### config.mk
export PLATFORM = asap7
export DESIGN_NAME = gfx_fb_fill_flat
export DESIGN_NICKNAME = d
export VERILOG_FILES = /design/src/rtl/gfx_fb_fill_pkg.sv /design/src/rtl/gfx_fb_fill_if.sv /design/src/rtl/gfx_pattern_pixel.sv /design/src/rtl/gfx_fb_fill.sv /design/src/flat_wrapper.sv
export SDC_FILE = /design/constraint.sdc
export NUM_CORES = 1
export LEC_CHECK = 0
export BUFFER_PORTS_ARGS = -buffer_cell BUFx2_ASAP7_75t_R
export CELL_PAD_IN_SITES_DETAIL_PLACEMENT = 1
export CELL_PAD_IN_SITES_GLOBAL_PLACEMENT = 1
export CORE_ASPECT_RATIO = 1.25
export CORE_MARGIN = 2
export CORE_UTILIZATION = 43
export CORNER = WC
export CTS_CLUSTER_DIAMETER = 40
export DETAILED_ROUTE_END_ITERATION = 10
export PLACE_DENSITY = 0.83
export SETUP_SLACK_MARGIN = 30.0
export SYNTH_ARGS = -nofsm -noshare
export SYNTH_HDL_FRONTEND = slang
export SYNTH_HIERARCHICAL = 1
export SYNTH_MINIMUM_KEEP_SIZE = 0
export SYNTH_SLANG_ARGS = --single-unit
### constraint.sdc
# times in ps, capacitances in fF
create_clock -name clk -period 840 [get_ports clk]
set_input_delay 84 -clock clk [delete_from_list [all_inputs] [get_ports clk]]
set_output_delay 84 -clock clk [all_outputs]
set_load 1 [all_outputs]
### src/rtl/gfx_fb_fill_pkg.sv
// ============================================================================
// Module   : gfx_fb_fill_pkg
// Brief    : AXI4 constants and helpers shared by the framebuffer fill block.
// Revision : 1.0
// ============================================================================
`default_nettype none

package gfx_fb_fill_pkg;

  localparam logic [1:0] BURST_INCR = 2'b01;
  localparam logic [1:0] RESP_OKAY  = 2'b00;

  function automatic logic [2:0] axi_size(input int data_width);
    return 3'($clog2(data_width / 8));
  endfunction

endpackage

`default_nettype wire

### src/rtl/gfx_fb_fill_if.sv
// ============================================================================
// Module   : gfx_fb_fill_if
// Brief    : AXI4 write-only channel bundle (AW, W, B) with master/slave views.
// Revision : 1.0
// ============================================================================
`default_nettype none

interface gfx_fb_fill_if #(
  parameter int ADDR_W = 19,
  parameter int DATA_W = 16,
  parameter int ID_W   = 6
);
  logic                  awvalid;
  logic [ADDR_W-1:0]     awaddr;
  logic [ID_W-1:0]       awid;
  logic [7:0]            awlen;
  logic [2:0]            awsize;
  logic [1:0]            awburst;
  logic                  awready;

  logic                  wvalid;
  logic [DATA_W-1:0]     wdata;
  logic [DATA_W/8-1:0]   wstrb;
  logic                  wlast;
  logic                  wready;

  logic                  bvalid;
  logic [ID_W-1:0]       bid;
  logic [1:0]            bresp;
  logic                  bready;

  modport master (
    output awvalid, awaddr, awid, awlen, awsize, awburst,
    input  awready,
    output wvalid, wdata, wstrb, wlast,
    input  wready,
    input  bvalid, bid, bresp,
    output bready
  );

  modport slave (
    input  awvalid, awaddr, awid, awlen, awsize, awburst,
    output awready,
    input  wvalid, wdata, wstrb, wlast,
    output wready,
    output bvalid, bid, bresp,
    input  bready
  );
endinterface

`default_nettype wire

### src/rtl/gfx_pattern_pixel.sv
// ============================================================================
// Module   : gfx_pattern_pixel
// Brief    : Combinational test-pattern colour for pixel (x, y) of frame f.
// Revision : 1.0
// ============================================================================
`default_nettype none

module gfx_pattern_pixel
  import gfx_fb_fill_pkg::*;
#(
  parameter int COLOR_WIDTH = 4,
  parameter int H_WIDTH     = 12,
  parameter int V_WIDTH     = 12
) (
  input  wire [H_WIDTH-1:0]       x_i,
  input  wire [V_WIDTH-1:0]       y_i,
  input  wire [7:0]               f_i,
  output logic [3*COLOR_WIDTH-1:0] rgb_o
);

  localparam int C_XY_W = (H_WIDTH > V_WIDTH) ? H_WIDTH : V_WIDTH;

  logic [C_XY_W-1:0]      w_xy;
  logic [COLOR_WIDTH-1:0] w_r;
  logic [COLOR_WIDTH-1:0] w_g;
  logic [COLOR_WIDTH-1:0] w_b;
  logic                   w_unused;

  always_comb begin
    w_xy = C_XY_W'(x_i) ^ C_XY_W'(y_i);
    w_r  = x_i[COLOR_WIDTH+3:4];
    w_g  = y_i[COLOR_WIDTH+3:4];
    // blue animates by adding the frame counter, wrapping within the channel
    w_b  = w_xy[COLOR_WIDTH+3:4] + f_i[COLOR_WIDTH-1:0];
  end

  assign rgb_o    = {w_r, w_g, w_b};
  assign w_unused = ^{x_i, y_i, f_i, w_xy};

endmodule

`default_nettype wire

### src/rtl/gfx_fb_fill.sv
// ============================================================================
// Module   : gfx_fb_fill
// Brief    : AXI4 write master filling a framebuffer with a test pattern,
//            one fixed-length INCR burst outstanding at a time.
// Revision : 1.0
// ============================================================================
`default_nettype none

module gfx_fb_fill
  import gfx_fb_fill_pkg::*;
#(
  parameter int AXI_ADDR_WIDTH = 19,
  parameter int AXI_DATA_WIDTH = 16,
  parameter int AXI_ID_WIDTH   = 6,
  parameter int COLOR_WIDTH    = 4,
  parameter int H_WIDTH        = 12,
  parameter int V_WIDTH        = 12,
  parameter int H_VISIBLE      = 640,
  parameter int V_VISIBLE      = 480,
  parameter int BURST_LEN      = 16
) (
  input  wire         clk,
  input  wire         rst_n,
  input  wire         start_i,
  input  wire         continuous_i,
  output logic        busy_o,
  output logic        done_o,
  output logic        err_o,
  output logic [7:0]  frame_cnt_o,
  gfx_fb_fill_if.master m_axi
);

  localparam int C_BYTES     = AXI_DATA_WIDTH / 8;
  localparam int C_FRAME_PIX = H_VISIBLE * V_VISIBLE;
  localparam int C_PIX_W     = $clog2(C_FRAME_PIX + 1);

  localparam logic [1:0] S_IDLE = 2'd0;
  localparam logic [1:0] S_ADDR = 2'd1;
  localparam logic [1:0] S_DATA = 2'd2;
  localparam logic [1:0] S_RESP = 2'd3;

  logic [1:0]                state_q, state_d;
  logic [C_PIX_W-1:0]        pix_idx_q, pix_idx_d;
  logic [H_WIDTH-1:0]        x_q, x_d;
  logic [V_WIDTH-1:0]        y_q, y_d;
  logic [7:0]                beat_q, beat_d;
  logic [7:0]                frame_q, frame_d;
  logic                      err_q, err_d;
  logic                      done_q, done_d;
  logic                      busy_q, busy_d;
  logic                      awvalid_q, awvalid_d;
  logic [AXI_ADDR_WIDTH-1:0] awaddr_q, awaddr_d;
  logic                      wvalid_q, wvalid_d;
  logic [AXI_DATA_WIDTH-1:0] wdata_q, wdata_d;
  logic                      wlast_q, wlast_d;
  logic                      bready_q, bready_d;

  logic [3*COLOR_WIDTH-1:0]  w_rgb;
  logic                      w_b_fire;
  logic                      w_frame_last;
  logic                      w_unused;

  assign w_b_fire     = (state_q == S_RESP) && m_axi.bvalid;
  assign w_frame_last = (pix_idx_q == C_PIX_W'(C_FRAME_PIX));

  // Colour of the pixel the next W beat will carry.
  gfx_pattern_pixel #(
    .COLOR_WIDTH (COLOR_WIDTH),
    .H_WIDTH     (H_WIDTH),
    .V_WIDTH     (V_WIDTH)
  ) u_pixel (
    .x_i   (x_d),
    .y_i   (y_d),
    .f_i   (frame_d),
    .rgb_o (w_rgb)
  );

  always_ff @(posedge clk or negedge rst_n) begin
    if (!rst_n) begin
      state_q   <= S_IDLE;
      pix_idx_q <= '0;
      x_q       <= '0;
      y_q       <= '0;
      beat_q    <= '0;
      frame_q   <= '0;
      err_q     <= 1'b0;
      done_q    <= 1'b0;
      busy_q    <= 1'b0;
      awvalid_q <= 1'b0;
      awaddr_q  <= '0;
      wvalid_q  <= 1'b0;
      wdata_q   <= '0;
      wlast_q   <= 1'b0;
      bready_q  <= 1'b0;
    end else begin
      state_q   <= state_d;
      pix_idx_q <= pix_idx_d;
      x_q       <= x_d;
      y_q       <= y_d;
      beat_q    <= beat_d;
      frame_q   <= frame_d;
      err_q     <= err_d;
      done_q    <= done_d;
      busy_q    <= busy_d;
      awvalid_q <= awvalid_d;
      awaddr_q  <= awaddr_d;
      wvalid_q  <= wvalid_d;
      wdata_q   <= wdata_d;
      wlast_q   <= wlast_d;
      bready_q  <= bready_d;
    end
  end

  always_comb begin
    state_d   = state_q;
    pix_idx_d = pix_idx_q;
    x_d       = x_q;
    y_d       = y_q;
    beat_d    = beat_q;
    frame_d   = frame_q;
    err_d     = err_q;
    case (state_q)
      S_IDLE: begin
        if (start_i) begin
          pix_idx_d = '0;
          x_d       = '0;
          y_d       = '0;
          state_d   = S_ADDR;
        end
      end
      S_ADDR: begin
        if (m_axi.awready) begin
          beat_d  = '0;
          state_d = S_DATA;
        end
      end
      S_DATA: begin
        if (m_axi.wready) begin
          pix_idx_d = pix_idx_q + 1'b1;
          beat_d    = beat_q + 8'd1;
          if (x_q == H_WIDTH'(H_VISIBLE - 1)) begin
            x_d = '0;
            y_d = y_q + 1'b1;
          end else begin
            x_d = x_q + 1'b1;
          end
          if (wlast_q) begin
            state_d = S_RESP;
          end
        end
      end
      S_RESP: begin
        if (w_b_fire) begin
          if (m_axi.bresp != RESP_OKAY) begin
            err_d = 1'b1;
          end
          if (w_frame_last) begin
            frame_d   = frame_q + 8'd1;
            pix_idx_d = '0;
            x_d       = '0;
            y_d       = '0;
            state_d   = continuous_i ? S_ADDR : S_IDLE;
          end else begin
            state_d = S_ADDR;
          end
        end
      end
      default: state_d = S_IDLE;
    endcase
  end

  // Outputs are registered from the next state so they align with it.
  always_comb begin
    awvalid_d = (state_d == S_ADDR);
    wvalid_d  = (state_d == S_DATA);
    bready_d  = (state_d == S_RESP);
    busy_d    = (state_d != S_IDLE);
    wlast_d   = (state_d == S_DATA) && (beat_d == 8'(BURST_LEN - 1));
    done_d    = w_b_fire && w_frame_last;
    awaddr_d  = awaddr_q;
    wdata_d   = wdata_q;
    if (state_d == S_ADDR) begin
      awaddr_d = AXI_ADDR_WIDTH'(pix_idx_d) * AXI_ADDR_WIDTH'(C_BYTES);
    end
    if (state_d == S_DATA) begin
      wdata_d = AXI_DATA_WIDTH'(w_rgb);
    end
  end

  assign m_axi.awvalid = awvalid_q;
  assign m_axi.awaddr  = awaddr_q;
  assign m_axi.awid    = '0;
  assign m_axi.awlen   = 8'(BURST_LEN - 1);
  assign m_axi.awsize  = axi_size(AXI_DATA_WIDTH);
  assign m_axi.awburst = BURST_INCR;
  assign m_axi.wvalid  = wvalid_q;
  assign m_axi.wdata   = wdata_q;
  assign m_axi.wstrb   = '1;
  assign m_axi.wlast   = wlast_q;
  assign m_axi.bready  = bready_q;

  assign busy_o      = busy_q;
  assign done_o      = done_q;
  assign err_o       = err_q;
  assign frame_cnt_o = frame_q;

  assign w_unused = ^m_axi.bid;

endmodule

`default_nettype wire
### src/flat_wrapper.sv
// flat-port wrapper written by rule: the top's interface ports become plain ports
module gfx_fb_fill_flat import gfx_fb_fill_pkg::*;
#(
  parameter int AXI_ADDR_WIDTH = 19,
  parameter int AXI_DATA_WIDTH = 16,
  parameter int AXI_ID_WIDTH   = 6,
  parameter int COLOR_WIDTH    = 4,
  parameter int H_WIDTH        = 12,
  parameter int V_WIDTH        = 12,
  parameter int H_VISIBLE      = 640,
  parameter int V_VISIBLE      = 480,
  parameter int BURST_LEN      = 16
)
  (clk, rst_n, start_i, continuous_i, busy_o, done_o, err_o, frame_cnt_o, m_axi_awvalid, m_axi_awaddr, m_axi_awid, m_axi_awlen, m_axi_awsize, m_axi_awburst, m_axi_awready, m_axi_wvalid, m_axi_wdata, m_axi_wstrb, m_axi_wlast, m_axi_wready, m_axi_bvalid, m_axi_bid, m_axi_bresp, m_axi_bready);
  gfx_fb_fill_if m_axi_i ();
  input  wire clk;
  input  wire rst_n;
  input  wire start_i;
  input  wire continuous_i;
  output logic busy_o;
  output logic done_o;
  output logic err_o;
  output logic [7:0] frame_cnt_o;
  output wire logic [$bits(m_axi_i.awvalid)-1:0] m_axi_awvalid;
  output wire logic [$bits(m_axi_i.awaddr)-1:0] m_axi_awaddr;
  output wire logic [$bits(m_axi_i.awid)-1:0] m_axi_awid;
  output wire logic [$bits(m_axi_i.awlen)-1:0] m_axi_awlen;
  output wire logic [$bits(m_axi_i.awsize)-1:0] m_axi_awsize;
  output wire logic [$bits(m_axi_i.awburst)-1:0] m_axi_awburst;
  input wire logic [$bits(m_axi_i.awready)-1:0] m_axi_awready;
  output wire logic [$bits(m_axi_i.wvalid)-1:0] m_axi_wvalid;
  output wire logic [$bits(m_axi_i.wdata)-1:0] m_axi_wdata;
  output wire logic [$bits(m_axi_i.wstrb)-1:0] m_axi_wstrb;
  output wire logic [$bits(m_axi_i.wlast)-1:0] m_axi_wlast;
  input wire logic [$bits(m_axi_i.wready)-1:0] m_axi_wready;
  input wire logic [$bits(m_axi_i.bvalid)-1:0] m_axi_bvalid;
  input wire logic [$bits(m_axi_i.bid)-1:0] m_axi_bid;
  input wire logic [$bits(m_axi_i.bresp)-1:0] m_axi_bresp;
  output wire logic [$bits(m_axi_i.bready)-1:0] m_axi_bready;
  assign m_axi_awvalid = m_axi_i.awvalid;
  assign m_axi_awaddr = m_axi_i.awaddr;
  assign m_axi_awid = m_axi_i.awid;
  assign m_axi_awlen = m_axi_i.awlen;
  assign m_axi_awsize = m_axi_i.awsize;
  assign m_axi_awburst = m_axi_i.awburst;
  assign m_axi_i.awready = m_axi_awready;
  assign m_axi_wvalid = m_axi_i.wvalid;
  assign m_axi_wdata = m_axi_i.wdata;
  assign m_axi_wstrb = m_axi_i.wstrb;
  assign m_axi_wlast = m_axi_i.wlast;
  assign m_axi_i.wready = m_axi_wready;
  assign m_axi_i.bvalid = m_axi_bvalid;
  assign m_axi_i.bid = m_axi_bid;
  assign m_axi_i.bresp = m_axi_bresp;
  assign m_axi_bready = m_axi_i.bready;
  gfx_fb_fill #(.AXI_ADDR_WIDTH(AXI_ADDR_WIDTH), .AXI_DATA_WIDTH(AXI_DATA_WIDTH), .AXI_ID_WIDTH(AXI_ID_WIDTH), .COLOR_WIDTH(COLOR_WIDTH), .H_WIDTH(H_WIDTH), .V_WIDTH(V_WIDTH), .H_VISIBLE(H_VISIBLE), .V_VISIBLE(V_VISIBLE), .BURST_LEN(BURST_LEN)) u_core (.clk(clk), .rst_n(rst_n), .start_i(start_i), .continuous_i(continuous_i), .busy_o(busy_o), .done_o(done_o), .err_o(err_o), .frame_cnt_o(frame_cnt_o), .m_axi(m_axi_i));
endmodule
==> results of run 1 <==
## state kept, by name, indices dropped and copies added (netlist names), 2 cells and up
signal and cells:
u_core/pix_idx_q 19, u_core/m_axi.awaddr 18, u_core/m_axi.wdata 12, u_core/x_q 12
u_core/beat_q 8, u_core/frame_cnt_o 8, u_core/y_q 8, u_core/state_q 2
## metrics by stage
stage | hold slack [ps] | util [%] | power [W] | setup slack, ps
final | 29.25 | 49.38 | 0.0003733 | 82.81
after global routing | 29.05 | 49.38 | 0.0003900 | 56.86
after CTS | 30.09 | 49.38 | 0.0003755 | 84.34
after detailed placement | 92.58 | 48.41 | 0.0003150 | 88.42
after global placement | 90.18 | 48.41 | 0.0003109 | 99.12
after floorplan | 55.75 | - | 0.0002920 | 118.7
## worst max-delay path: stages (launching register included)
cell and delay [ps]:
DFFASRHQNx1 125, OR5x1 106, OR2x2 50, OR4x1 93, AO21x1 47, OA21x2 43
XOR2x2 65, NAND2x1 27, FAx1 41, XNOR2x2 63, XNOR2x2 42, AO21x1 26
## final cells by class
type,count,area share (%)
tie,120,5.945
timing repair buffer,66,5.499
tap,110,3.633
sequential,94,40.36
multi-input combinational,328,38.52
inverter,82,4.095
clock buffer,14,1.948
## power by group
part	leakage (nW)	total (W)	internal [W]	switching, W
registers	199	0.000139	0.000117	0.0000217
clock network	29.9	0.0000615	0.0000293	0.0000322
logic	619	0.000173	0.0000785	0.0000941
## routing by layer
metal	track usage, %	vias up	share of wire, %
M7	0	-	0
M6	0	0	0
M5	1.972	0	2.5
M4	2.397	50	9.3
M3	14.92	278	53
M2	13.75	3084	35
M1	-	1996	-
## worst max-delay path by stage
stage	end	from	depth (start not counted)
final	u_core/m_axi.wdata[2]	u_core/x_q[0]	11
after global placement	u_core/m_axi.wdata[2]	u_core/x_q[0]	11
after CTS	u_core/m_axi.wdata[2]	u_core/x_q[0]	11
after global routing	u_core/m_axi.wdata[2]	u_core/pix_idx_q[6]	13
after detailed placement	u_core/m_axi.wdata[2]	u_core/x_q[0]	11
after floorplan	u_core/m_axi.wdata[2]	u_core/x_q[0]	12
==> summary.md, run 1 <==
| Metric | Value |
|---|---|
| Crit. End Element | flop |
| Die area | roughly 310 µm² |
| R2r endpoint | u_core/m_axi.wdata[2] |
| Vias | 5,408 |
| First-pass GRT wire length | 2.746 mm |
| Fmax | 1.321 GHz |
| Max-cap violations | 0 |
| CTS buffer count | 9 |
| Root buffer cell | BUFx4 |
| Row count | 55 |
| Maximum vdd drop | around 1.0 mV |
| M4 WL | 160 µm |
| Core area | 178.8 µm² |
| Fraction of layout cells with a size suffix above 1 | approximately a quarter |
| Most frequent cells in the layout | TIEHIx1, DFFASRHQNx1, INVx1 |
| Post-synthesis average cell area | roughly 0.14 µm² |
| H-tree Lvls | 3 |
| Lkg Pwr | 848.4 nW |
| CTS tree | done |
| Via density | 6.644 |
| Multi-input logic area | 34.02 µm² |
| Worst Reg-to-Reg Cells | 11 |
| Wire per inst | 2.114 µm |
| Reg2reg start | u_core/x_q[0] |
| N_diodes | 0 |
| I/O pin count | 86 |
| DRC | 0 |
| Fillers | 1,229 |
| Post-route cell area | 88.30 µm² |
| Worst slew margin | between 20% and 30% |
| Crit path kind | flop to flop |
| Warnings, synthesis | 34 |
| Hold_buf cts | 0 |
| Vias in the first global route | 5,325 |
| Die height | 19.14 µm |
| Final wirelength | 1.721 mm |
| Arrival @ worst endpoint | 825 ps |
| Class of the most critical hold timing path | primary input to async pin |
| Placed insts | 800 |
| GRT overflow | 0 |
| Die Wd | 16.11 µm |
| Area grow syn2layout | 11.94% |
| Post-Syn Area | 78.88 µm² |
| Register area | 35.63 µm² |
| FF-to-FF setup slack | ~83 ps |
| Buffers on Ports | 53 |
| Pin count of the biggest net entering global routing | 63 |
| Startpoint types | flop |
| Status | finished, final reports clean |
| Power Density | 4227 nW/µm² |
| Overall routing resource usage | 6.821% |
| 1st-iter DRT viols | 105 |
| Post-CTS setup buffer count | 0 |
| Period Utilization, post-route | 90.14% |
| Resize count post-CTS | 0 |
| Non-filler cells, final | about 810 |
| DRT Pass-1 Iters | 4 |
| Count of pins over their slew limit | 0 |
| Worst Tran Pin Value | 230.7 ps |
| Setup TNS | 0 ps |
| Clk_skew | 8.026 ps |
| M2 WL | 598 µm |
| Final setup vio count | 0 |
| Syn Inst Count | 570 |
| DP Area | about 87 µm² |
| M3 Wirelength | about 900 µm |
| Clock Sinks | 94 |
| Initial Utilization | 44.11% |
| Final nets | around 720 |
| Clock tree buffer depth | 2 |
| Final HPWL DP | 1.314 mm |
| Crit Path Max Fanout | 8 |
| Worst skew pair latency | 97 ps |
| Leading cell type in the layout, fill and taps excluded | TIEHIx1 |
| CTS clk-pin slew, worst paths | 37 ps |
| Number of failing hold endpoints at the final stage | 0 |
| Critical path required time | 908 ps |
| GP Congestion | 0.5927 |
| ANT nets after route | 0 |
| Post-route minimum period | 757.2 ps |
| Setup repair after global routing missed its margin | no |
Note: power is estimated with default switching activity, not from simulation.
==> run 2, diff against run 1 <==
--- a/config.mk
+++ b/config.mk
@@ -18,6 +18,4 @@
 export SETUP_SLACK_MARGIN = 30.0
 export SYNTH_ARGS = -nofsm -noshare
 export SYNTH_HDL_FRONTEND = slang
-export SYNTH_HIERARCHICAL = 1
-export SYNTH_MINIMUM_KEEP_SIZE = 0
 export SYNTH_SLANG_ARGS = --single-unit
==> run 2 against run 1 <==
  * Combinational power is essentially flat
  * Design area rose by 0.50%
  * Non-clock buffer count fell by 3
  * Sequential power down 7%
  * Sequential share of layout area is 0.20 points lower
  * Critical endpoint is now u_core.m_axi.wdata[2]
  * Synthesized cell count fell by 1.4%
  * Highest routed layer unchanged
  * Register-to-register slack improved by 30 ps
  * Global-route usage shrank 0.11 points
  * Sequential cell count is the same
  * Synthesized area shrank 1.2%
  * Worst hold slack worse by 12 ps
  * Final cell count increased by 0.25%
==> summary.md, run 2 <==
| Metric | Value |
|---|---|
| Sw Share | 38.58% (-1.1 points) |
| Fin util | 50.07% (+0.69 points) |
| Synth area leader | DFFASRHQNx1 |
| Clock Sinks | 94 (unchanged) |
| Post-synthesis average cell area | 0.1386 µm² (+0.19%) |
| Combinational Power Share | 48.1% (+1.7 points) |
| 1st-iter DRT viols | 110 (+4.8%) |
| Overall routing resource usage | 6.716% (-0.11 points) |
| Most frequent cells after synthesis | DFFASRHQNx1, INVx1, BUFx2, AO21x1, OA21x2 |
| Post-synth cell types | 38 |
| Buffers on Ports | 53 (unchanged) |
| Post-route cell area | 88.73 µm² (+0.50%) |
| Row count | 55 (unchanged) |
| CTS tree | done |
| Final HPWL DP | 1.311 mm (-0.18%) |
| DP Area | 87.04 µm² (+0.54%) |
| Reg power frac | 35.4% (-1.7 points) |
| Post-route minimum period | 727.4 ps (-29.77 ps) |
| Slowest cell on crit path | DFFASRHQNx1 |
| Clock tree buffer depth | 2 (unchanged) |
| Via density | 6.549 (-1.4%) |
| Number of failing hold endpoints at the final stage | 0 (unchanged) |
| Setup repair after global routing missed its margin | no |
| N_diodes | 0 (unchanged) |
| Clk_skew | 7.379 ps (-0.6471 ps) |
| Count of pins over their slew limit | 0 (unchanged) |
| ANT nets after route | 0 (unchanged) |
| CTS clk-pin slew, worst paths | 38 ps (+2 ps) |
| Setup crit start | u_core.state_q[0] |
| Top delay family on crit path | simple AND/OR/NAND/NOR gates |
| GRT overflow | 0 (unchanged) |
| Class of the most critical hold timing path | primary input to async pin |
| Max reg flops | 19 (unchanged) |
| Crit path kind | flop to flop |
| Initial Utilization | 43.97% (-0.14 points) |
| Most used cell, CP | XNOR2x2 |
| Most frequent cells in the layout | TIEHIx1, DFFASRHQNx1, INVx1 |
| Area grow syn2layout | 13.88% |
| CTS buffer count | 9 (unchanged) |
| Hold_buf cts | 0 (unchanged) |
| Post-Syn Area | 77.92 µm² (-1.2%) |
| Critical path required time | 909 ps (about the same) |
| Sequential-to-total area share from yosys stat | between 40% and 50% |
| Number of synthesized register bits | 94 |
| Lkg Pwr | 865.9 nW (+2.1%) |
| Resize count post-CTS | 0 (unchanged) |
| Power Density | 4099 nW/µm² (-3.0%) |
| Period Utilization, post-route | 86.60% (-3.5 points) |
| I/O pin count | 86 (unchanged) |
| Fmax | 1.375 GHz (+4.1%) |
| NetSw | 0.0001403 W (-5.1%) |
| DRT Pass-1 Iters | 2 (-2) |
| Pin count of the biggest net entering global routing | 50 (-21%) |
| Syn Inst Count | 562 (-1.4%) |
| FF-to-FF setup slack | 113 ps (+30 ps) |
| Leading cell type in the layout, fill and taps excluded | TIEHIx1 |
| Root buffer cell | BUFx4 |
| Async SR Flop Fraction | between 90% and 100% |
| Post-synth top area share | approximately 46% |
| R2r endpoint | u_core.m_axi.wdata[2] |
| Fillers | 1,224 (-0.41%) |
| Crit. End Element | flop |
| Cell internal pwr | 0.0002226 W (-0.86%) |
| Wire per inst | 2.063 µm (-2.4%) |
| Final setup vio count | 0 (unchanged) |
| Arrival @ worst endpoint | 796 ps (-29 ps) |
| Power Total | 0.0003637 W (-2.6%) |
| Final wirelength | 1.683 mm (-2.2%) |
| Max-cap violations | 0 (unchanged) |
| Worst Tran Pin Value | 216.0 ps (-14.76 ps) |
| H-tree Lvls | 3 (unchanged) |
| Setup TNS | 0 ps (unchanged) |
| WP buf/inv | 0 (unchanged) |
| Critical path, cell by cell | NOR2x1 -> AND5x1 -> NAND2x1 -> OAI21x1 -> OA21x2 -> XNOR2x2 -> AND2x2 -> FAx1 -> XNOR2x2 -> XNOR2x2 -> AO21x1 |
| Reg with most FFs | u_core.pix_idx_q |
| Vias | 5,344 (-1.2%) |
| Final nets | 718 (+0.14%) |
| Die height | 19.05 µm (-0.49%) |
| Worst Reg-to-Reg Cells | 11 (unchanged) |
| Core area | 177.2 µm² (-0.90%) |
| Synth top area cells | DFFASRHQNx1, OA21x2, AO21x1 |
| Maximum vdd drop | 1.211 mV (+16%) |
| Main synth FF type | DFFASRHQNx1 |
| Die Wd | 16.04 µm (-0.47%) |
| Worst path max stage delay | 144 ps (+18 ps) |
| DRC | 0 (unchanged) |
| Reg2reg start | u_core.state_q[0] |
| Die area | 305.5 µm² (-0.95%) |
| Warnings, synthesis | 1 (-97%) |
| GP Congestion | 0.5546 (-6.4%) |
| Clock share of power | 16.5% (about the same) |
| Vias in the first global route | 5,234 (-1.7%) |
| Fraction of layout cells with a size suffix above 1 | 26.63% (+2.1 points) |
| Status | finished, final reports clean |
| Startpoint types | flop |
| Worst slew margin | 32.51% (+4.6 points) |
| Post-CTS setup buffer count | 0 (unchanged) |
| Worst skew pair latency | 96 ps (about the same) |
| First-pass GRT wire length | 2.680 mm (-2.4%) |
| Crit Path Max Fanout | 10 (+2) |
| Most instantiated library cell after synthesis | DFFASRHQNx1 |
run 2: stage by stage:
stage               instances  hold slack, ps  setup WS, ps
floorplan                 680           55.75         151.4
global placement          801           84.34         118.8
detailed placement        801           84.70         115.6
CTS                       816           17.20         111.8
global route              816           13.69         88.51
finish                    816           17.37         112.6
run 2: cell type report:
cell class / instances / area [µm²] / area share (%)
sequential: 94 / 35.63 / 40.16
multi-input combinational: 333 / 34.77 / 39.19
tie: 120 / 5.249 / 5.915
timing repair buffer: 63 / 4.636 / 5.225
inverter: 81 / 3.543 / 3.993
tap: 110 / 3.208 / 3.615
clock buffer: 15 / 1.691 / 1.906
run 2: worst max-delay path by stage:
stage | end | slack (ps) | cells past startpoint
floorplan | u_core.m_axi.wdata[2] | 151 | 11
global placement | u_core.m_axi.wdata[2] | 119 | 11
detailed placement | u_core.m_axi.wdata[2] | 116 | 11
CTS | u_core.m_axi.wdata[2] | 112 | 11
global route | u_core.m_axi.wdata[2] | 89 | 11
finish | u_core.m_axi.wdata[2] | 113 | 11
run 2: cells by family after synthesis:
family	Yosys count	synth area share (%)
flops	94	45.73
buf+inv	133	9.525
xor+xnor	18	3.724
simple gates	170	20.96
other cells	2	0.1123
fa+ha+maj	1	0.2620
compound gates	144	19.69
run 2: power groups by stage:
stage	clock network, W	logic (W)	registers (W)
6_report	0.0000599	0.000175	0.000129
5_1_grt	0.0000643	0.000186	0.000130
4_1_cts	0.0000609	0.000177	0.000129
3_5_place_dp	0	0.000176	0.000131
3_3_place_gp	0	0.000173	0.000131
2_1_floorplan	0	0.000144	0.000128
run 2: layer usage:
metal / part of all wire (%) / global-route usage [%] / vias to the layer above / routed length, µm
M1: - / - / 2005 / -
M2: 33 / 12.77 / 2999 / 561
M3: 56 / 15.60 / 270 / 942
M4: 6.8 / 1.550 / 70 / 115
M5: 3.8 / 2.423 / 0 / 64
M6: 0 / 0 / 0 / 0
M7: 0 / 0 / - / 0
run 2: worst reg2reg max path, stage by stage, from the launching register on:
cell and delay, ps:
DFFASRHQNx1 144, NOR2x1 45, AND5x1 73, NAND2x1 24
OAI21x1 63, OA21x2 65, XNOR2x2 72, AND2x2 42
FAx1 38, XNOR2x2 65, XNOR2x2 43, AO21x1 27
==> run 3, diff against run 2 <==
--- a/config.mk
+++ b/config.mk
@@ -6,16 +6,16 @@
 export NUM_CORES = 1
 export LEC_CHECK = 0
 export BUFFER_PORTS_ARGS = -buffer_cell BUFx2_ASAP7_75t_R
-export CELL_PAD_IN_SITES_DETAIL_PLACEMENT = 1
-export CELL_PAD_IN_SITES_GLOBAL_PLACEMENT = 1
 export CORE_ASPECT_RATIO = 1.25
 export CORE_MARGIN = 2
 export CORE_UTILIZATION = 43
 export CORNER = WC
 export CTS_CLUSTER_DIAMETER = 40
 export DETAILED_ROUTE_END_ITERATION = 10
-export PLACE_DENSITY = 0.83
+export GPL_ROUTABILITY_DRIVEN = 0
+export PLACE_DENSITY = 0.7
 export SETUP_SLACK_MARGIN = 30.0
+export SLEW_MARGIN = 20
 export SYNTH_ARGS = -nofsm -noshare
 export SYNTH_HDL_FRONTEND = slang
 export SYNTH_SLANG_ARGS = --single-unit
==> run 3 against run 2 <==
  * Clock skew fell by 0.68 ps
  * Power decreased by 0.97%
  * Count of clock-buffer cells in the layout fell by 4
  * Largest cell class unchanged
  * Die area stayed put
==> summary.md, run 3 (synthesis results as in run 2) <==
| Metric | Value |
|---|---|
| Period Utilization, post-route | 86.62% (about the same) |
| Die height | 19.05 µm (unchanged) |
| Lkg Pwr | 878.3 nW (+1.4%) |
| M4 WL | 106 µm (-7.8%) |
| Power Density | 4032 nW/µm² (-1.6%) |
| Clock Sinks | 94 (unchanged) |
| Die area | 305.5 µm² (unchanged) |
| NetSw | 0.0001405 W (+0.10%) |
| Initial Utilization | 43.97% (unchanged) |
| Status | finished, final reports clean |
| Fin util | 50.41% (+0.34 points) |
| Setup crit start | u_core.x_q[2] |
| Final nets | 720 (+0.28%) |
| Worst skew pair latency | 96 ps (about the same) |
| H-tree Lvls | 3 (unchanged) |
| Fmax | 1.374 GHz (about the same) |
| Most frequent cells in the layout | TIEHIx1, DFFASRHQNx1, INVx1 |
| Setup repair after global routing missed its margin | no |
| Crit Path Max Fanout | 6 (-4) |
| Die Wd | 16.04 µm (unchanged) |
| Clock share of power | 16.3% (-0.2 points) |
| Max-cap violations | 0 (unchanged) |
| Worst hold margin | 27.07 ps (+9.699 ps) |
| Reg with most FFs | u_core.pix_idx_q |
| Wire per inst | 1.881 µm (-8.8%) |
| Area grow syn2layout | 14.65% |
| ANT nets after route | 0 (unchanged) |
| GRT overflow | 0 (unchanged) |
| Row count | 55 (unchanged) |
| Crit. End Element | flop |
| Crit path kind | flop to flop |
| Worst slew margin | 30.14% (-2.4 points) |
| DRC | 0 (unchanged) |
| Critical path required time | 911 ps (+2 ps) |
| I/O pin count | 86 (unchanged) |
| Buffers on Ports | 53 (unchanged) |
| First-pass GRT wire length | 2.477 mm (-7.6%) |
| Max reg flops | 19 (unchanged) |
| Maximum vdd drop | 1.189 mV (-1.9%) |
| Pin count of the biggest net entering global routing | 64 (+28%) |
| CTS clk-pin slew, worst paths | 45 ps (+6 ps) |
| Count of pins over their slew limit | 0 (unchanged) |
| Worst Reg-to-Reg Cells | 11 (unchanged) |
| Arrival @ worst endpoint | 799 ps (+2 ps) |
| Leading cell type in the layout, fill and taps excluded | TIEHIx1 |
| Class of the most critical hold timing path | primary input to async pin |
| CTS buffer count | 9 (unchanged) |
| R2r endpoint | u_core.m_axi.wdata[2] |
| Final setup vio count | 0 (unchanged) |
| Post-route minimum period | 727.6 ps (+0.1780 ps) |
| FF-to-FF setup slack | 112 ps (about the same) |
| Overall routing resource usage | 6.149% (-0.57 points) |
| Cell internal pwr | 0.0002189 W (-1.7%) |
| M2 WL | 521 µm (-7.1%) |
| CTS tree | done |
| Clock tree buffer depth | 2 (unchanged) |
| Core area | 177.2 µm² (unchanged) |
| Worst setup endpoint | u_core.m_axi.wdata[2] |
| Worst Tran Pin Value | 223.6 ps (+7.577 ps) |
| DRT Pass-1 Iters | 3 (+1) |
| Vias | 5,297 (-0.88%) |
| Final wirelength | 1.539 mm (-8.6%) |
| Fraction of layout cells with a size suffix above 1 | 26.84% (+0.21 points) |
| Vias in the first global route | 4,819 (-7.9%) |
| Reg power frac | 35.6% (+0.2 points) |
| Setup TNS | 0 ps (unchanged) |
| Sw Share | 39.00% (+0.42 points) |
| Clk_skew | 6.702 ps (-0.6772 ps) |
| M3 Wirelength | 860 µm (-8.7%) |
| Root buffer cell | BUFx4 |
| Combinational Power Share | 48.1% (about the same) |
| Final HPWL DP | 1.188 mm (-9.4%) |
| Startpoint types | flop |
| N_diodes | 0 (unchanged) |
| Reg2reg start | u_core.x_q[2] |
| Via density | 6.476 (-1.1%) |
| 1st-iter DRT viols | 129 (+17%) |
| Number of failing hold endpoints at the final stage | 0 (unchanged) |
| Fillers | 973 (-21%) |
## run 3: cell count changes in the layout (fill, tap and decap cells not counted), sizes merged
cell | before | now
INV | 81 | 85
BUF | 78 | 76
## run 3: area by class of cell
class	count	area [µm²]	share of cell area (%)
Sequential cell	94	35.63	39.89
Multi-Input combinational cell	333	34.77	38.93
Timing Repair Buffer	65	5.263	5.892
Tie cell	120	5.249	5.876
Inverter	81	3.543	3.966
Tap cell	110	3.208	3.591
Clock buffer	11	1.298	1.453
Clock inverter	4	0.3645	0.4080
## run 3: per-layer routing
metal  up-vias  part of all wire [%]  global-route usage [%]
M1        2009                     -                       -
M2        2959                    34                   12.40
M3         258                    56                   13.89
M4          71                   6.9                   1.600
M5           0                   3.3                   1.764
M6           0                     0                       0
M7           -                     0                       0
## run 3: power groups by stage
| stage | sequential, W | clock, W | combinational (W) |
|---|---|---|---|
| 2_1_floorplan | 0.000128 | 0 | 0.000144 |
| 3_3_place_gp | 0.000131 | 0 | 0.000172 |
| 3_5_place_dp | 0.000131 | 0 | 0.000174 |
| 4_1_cts | 0.000129 | 0.0000596 | 0.000175 |
| 5_1_grt | 0.000130 | 0.0000631 | 0.000185 |
| 6_report | 0.000128 | 0.0000586 | 0.000173 |
## run 3: worst min path at each step
stage	startpoint	to	slack, ps	cells past startpoint
after floorplan	rst_n	u_core.beat_q[0]	56	0
after global placement	u_core.m_axi.awaddr[5]	u_core.m_axi.awaddr[5]	84	1
after detailed placement	u_core.m_axi.awaddr[5]	u_core.m_axi.awaddr[5]	86	1
after CTS	rst_n	u_core.m_axi.wdata[6]	24	1
after global routing	rst_n	u_core.m_axi.wvalid	20	3
final	rst_n	u_core.m_axi.wdata[9]	27	3
## run 3: what timing repair did
| action | in CTS | in global routing |
|---|---|---|
| setup buffers | 0 | 0 |
| hold buffers | 0 | 2 |
| resized for setup | 0 | 0 |
| hold endpoints to repair | 0 | 5 |
## run 3: through the flow
| stage | area, µm² | power (W) | setup slack [ps] | cells |
|---|---|---|---|---|
| floorplan | 83.08 | 0.0002718 | 151.4 | 680 |
| global placement | 86.88 | 0.0003025 | 121.6 | 799 |
| detailed placement | 86.88 | 0.0003053 | 115.4 | 799 |
| CTS | 88.54 | 0.0003631 | 112.7 | 814 |
| global route | 89.33 | 0.0003775 | 86.37 | 818 |
| finish | 89.33 | 0.0003602 | 112.4 | 818 |
## run 3: worst max-delay path, cell delays in order (launching register included)
cell and delay [ps]:
DFFASRHQNx1 127, OR4x1 90, OR3x1 72, OR3x1 62
AOI21x1 23, OA21x2 43, XNOR2x2 71, AND2x2 42
FAx1 38, XNOR2x2 65, XNOR2x2 43, AO21x1 27
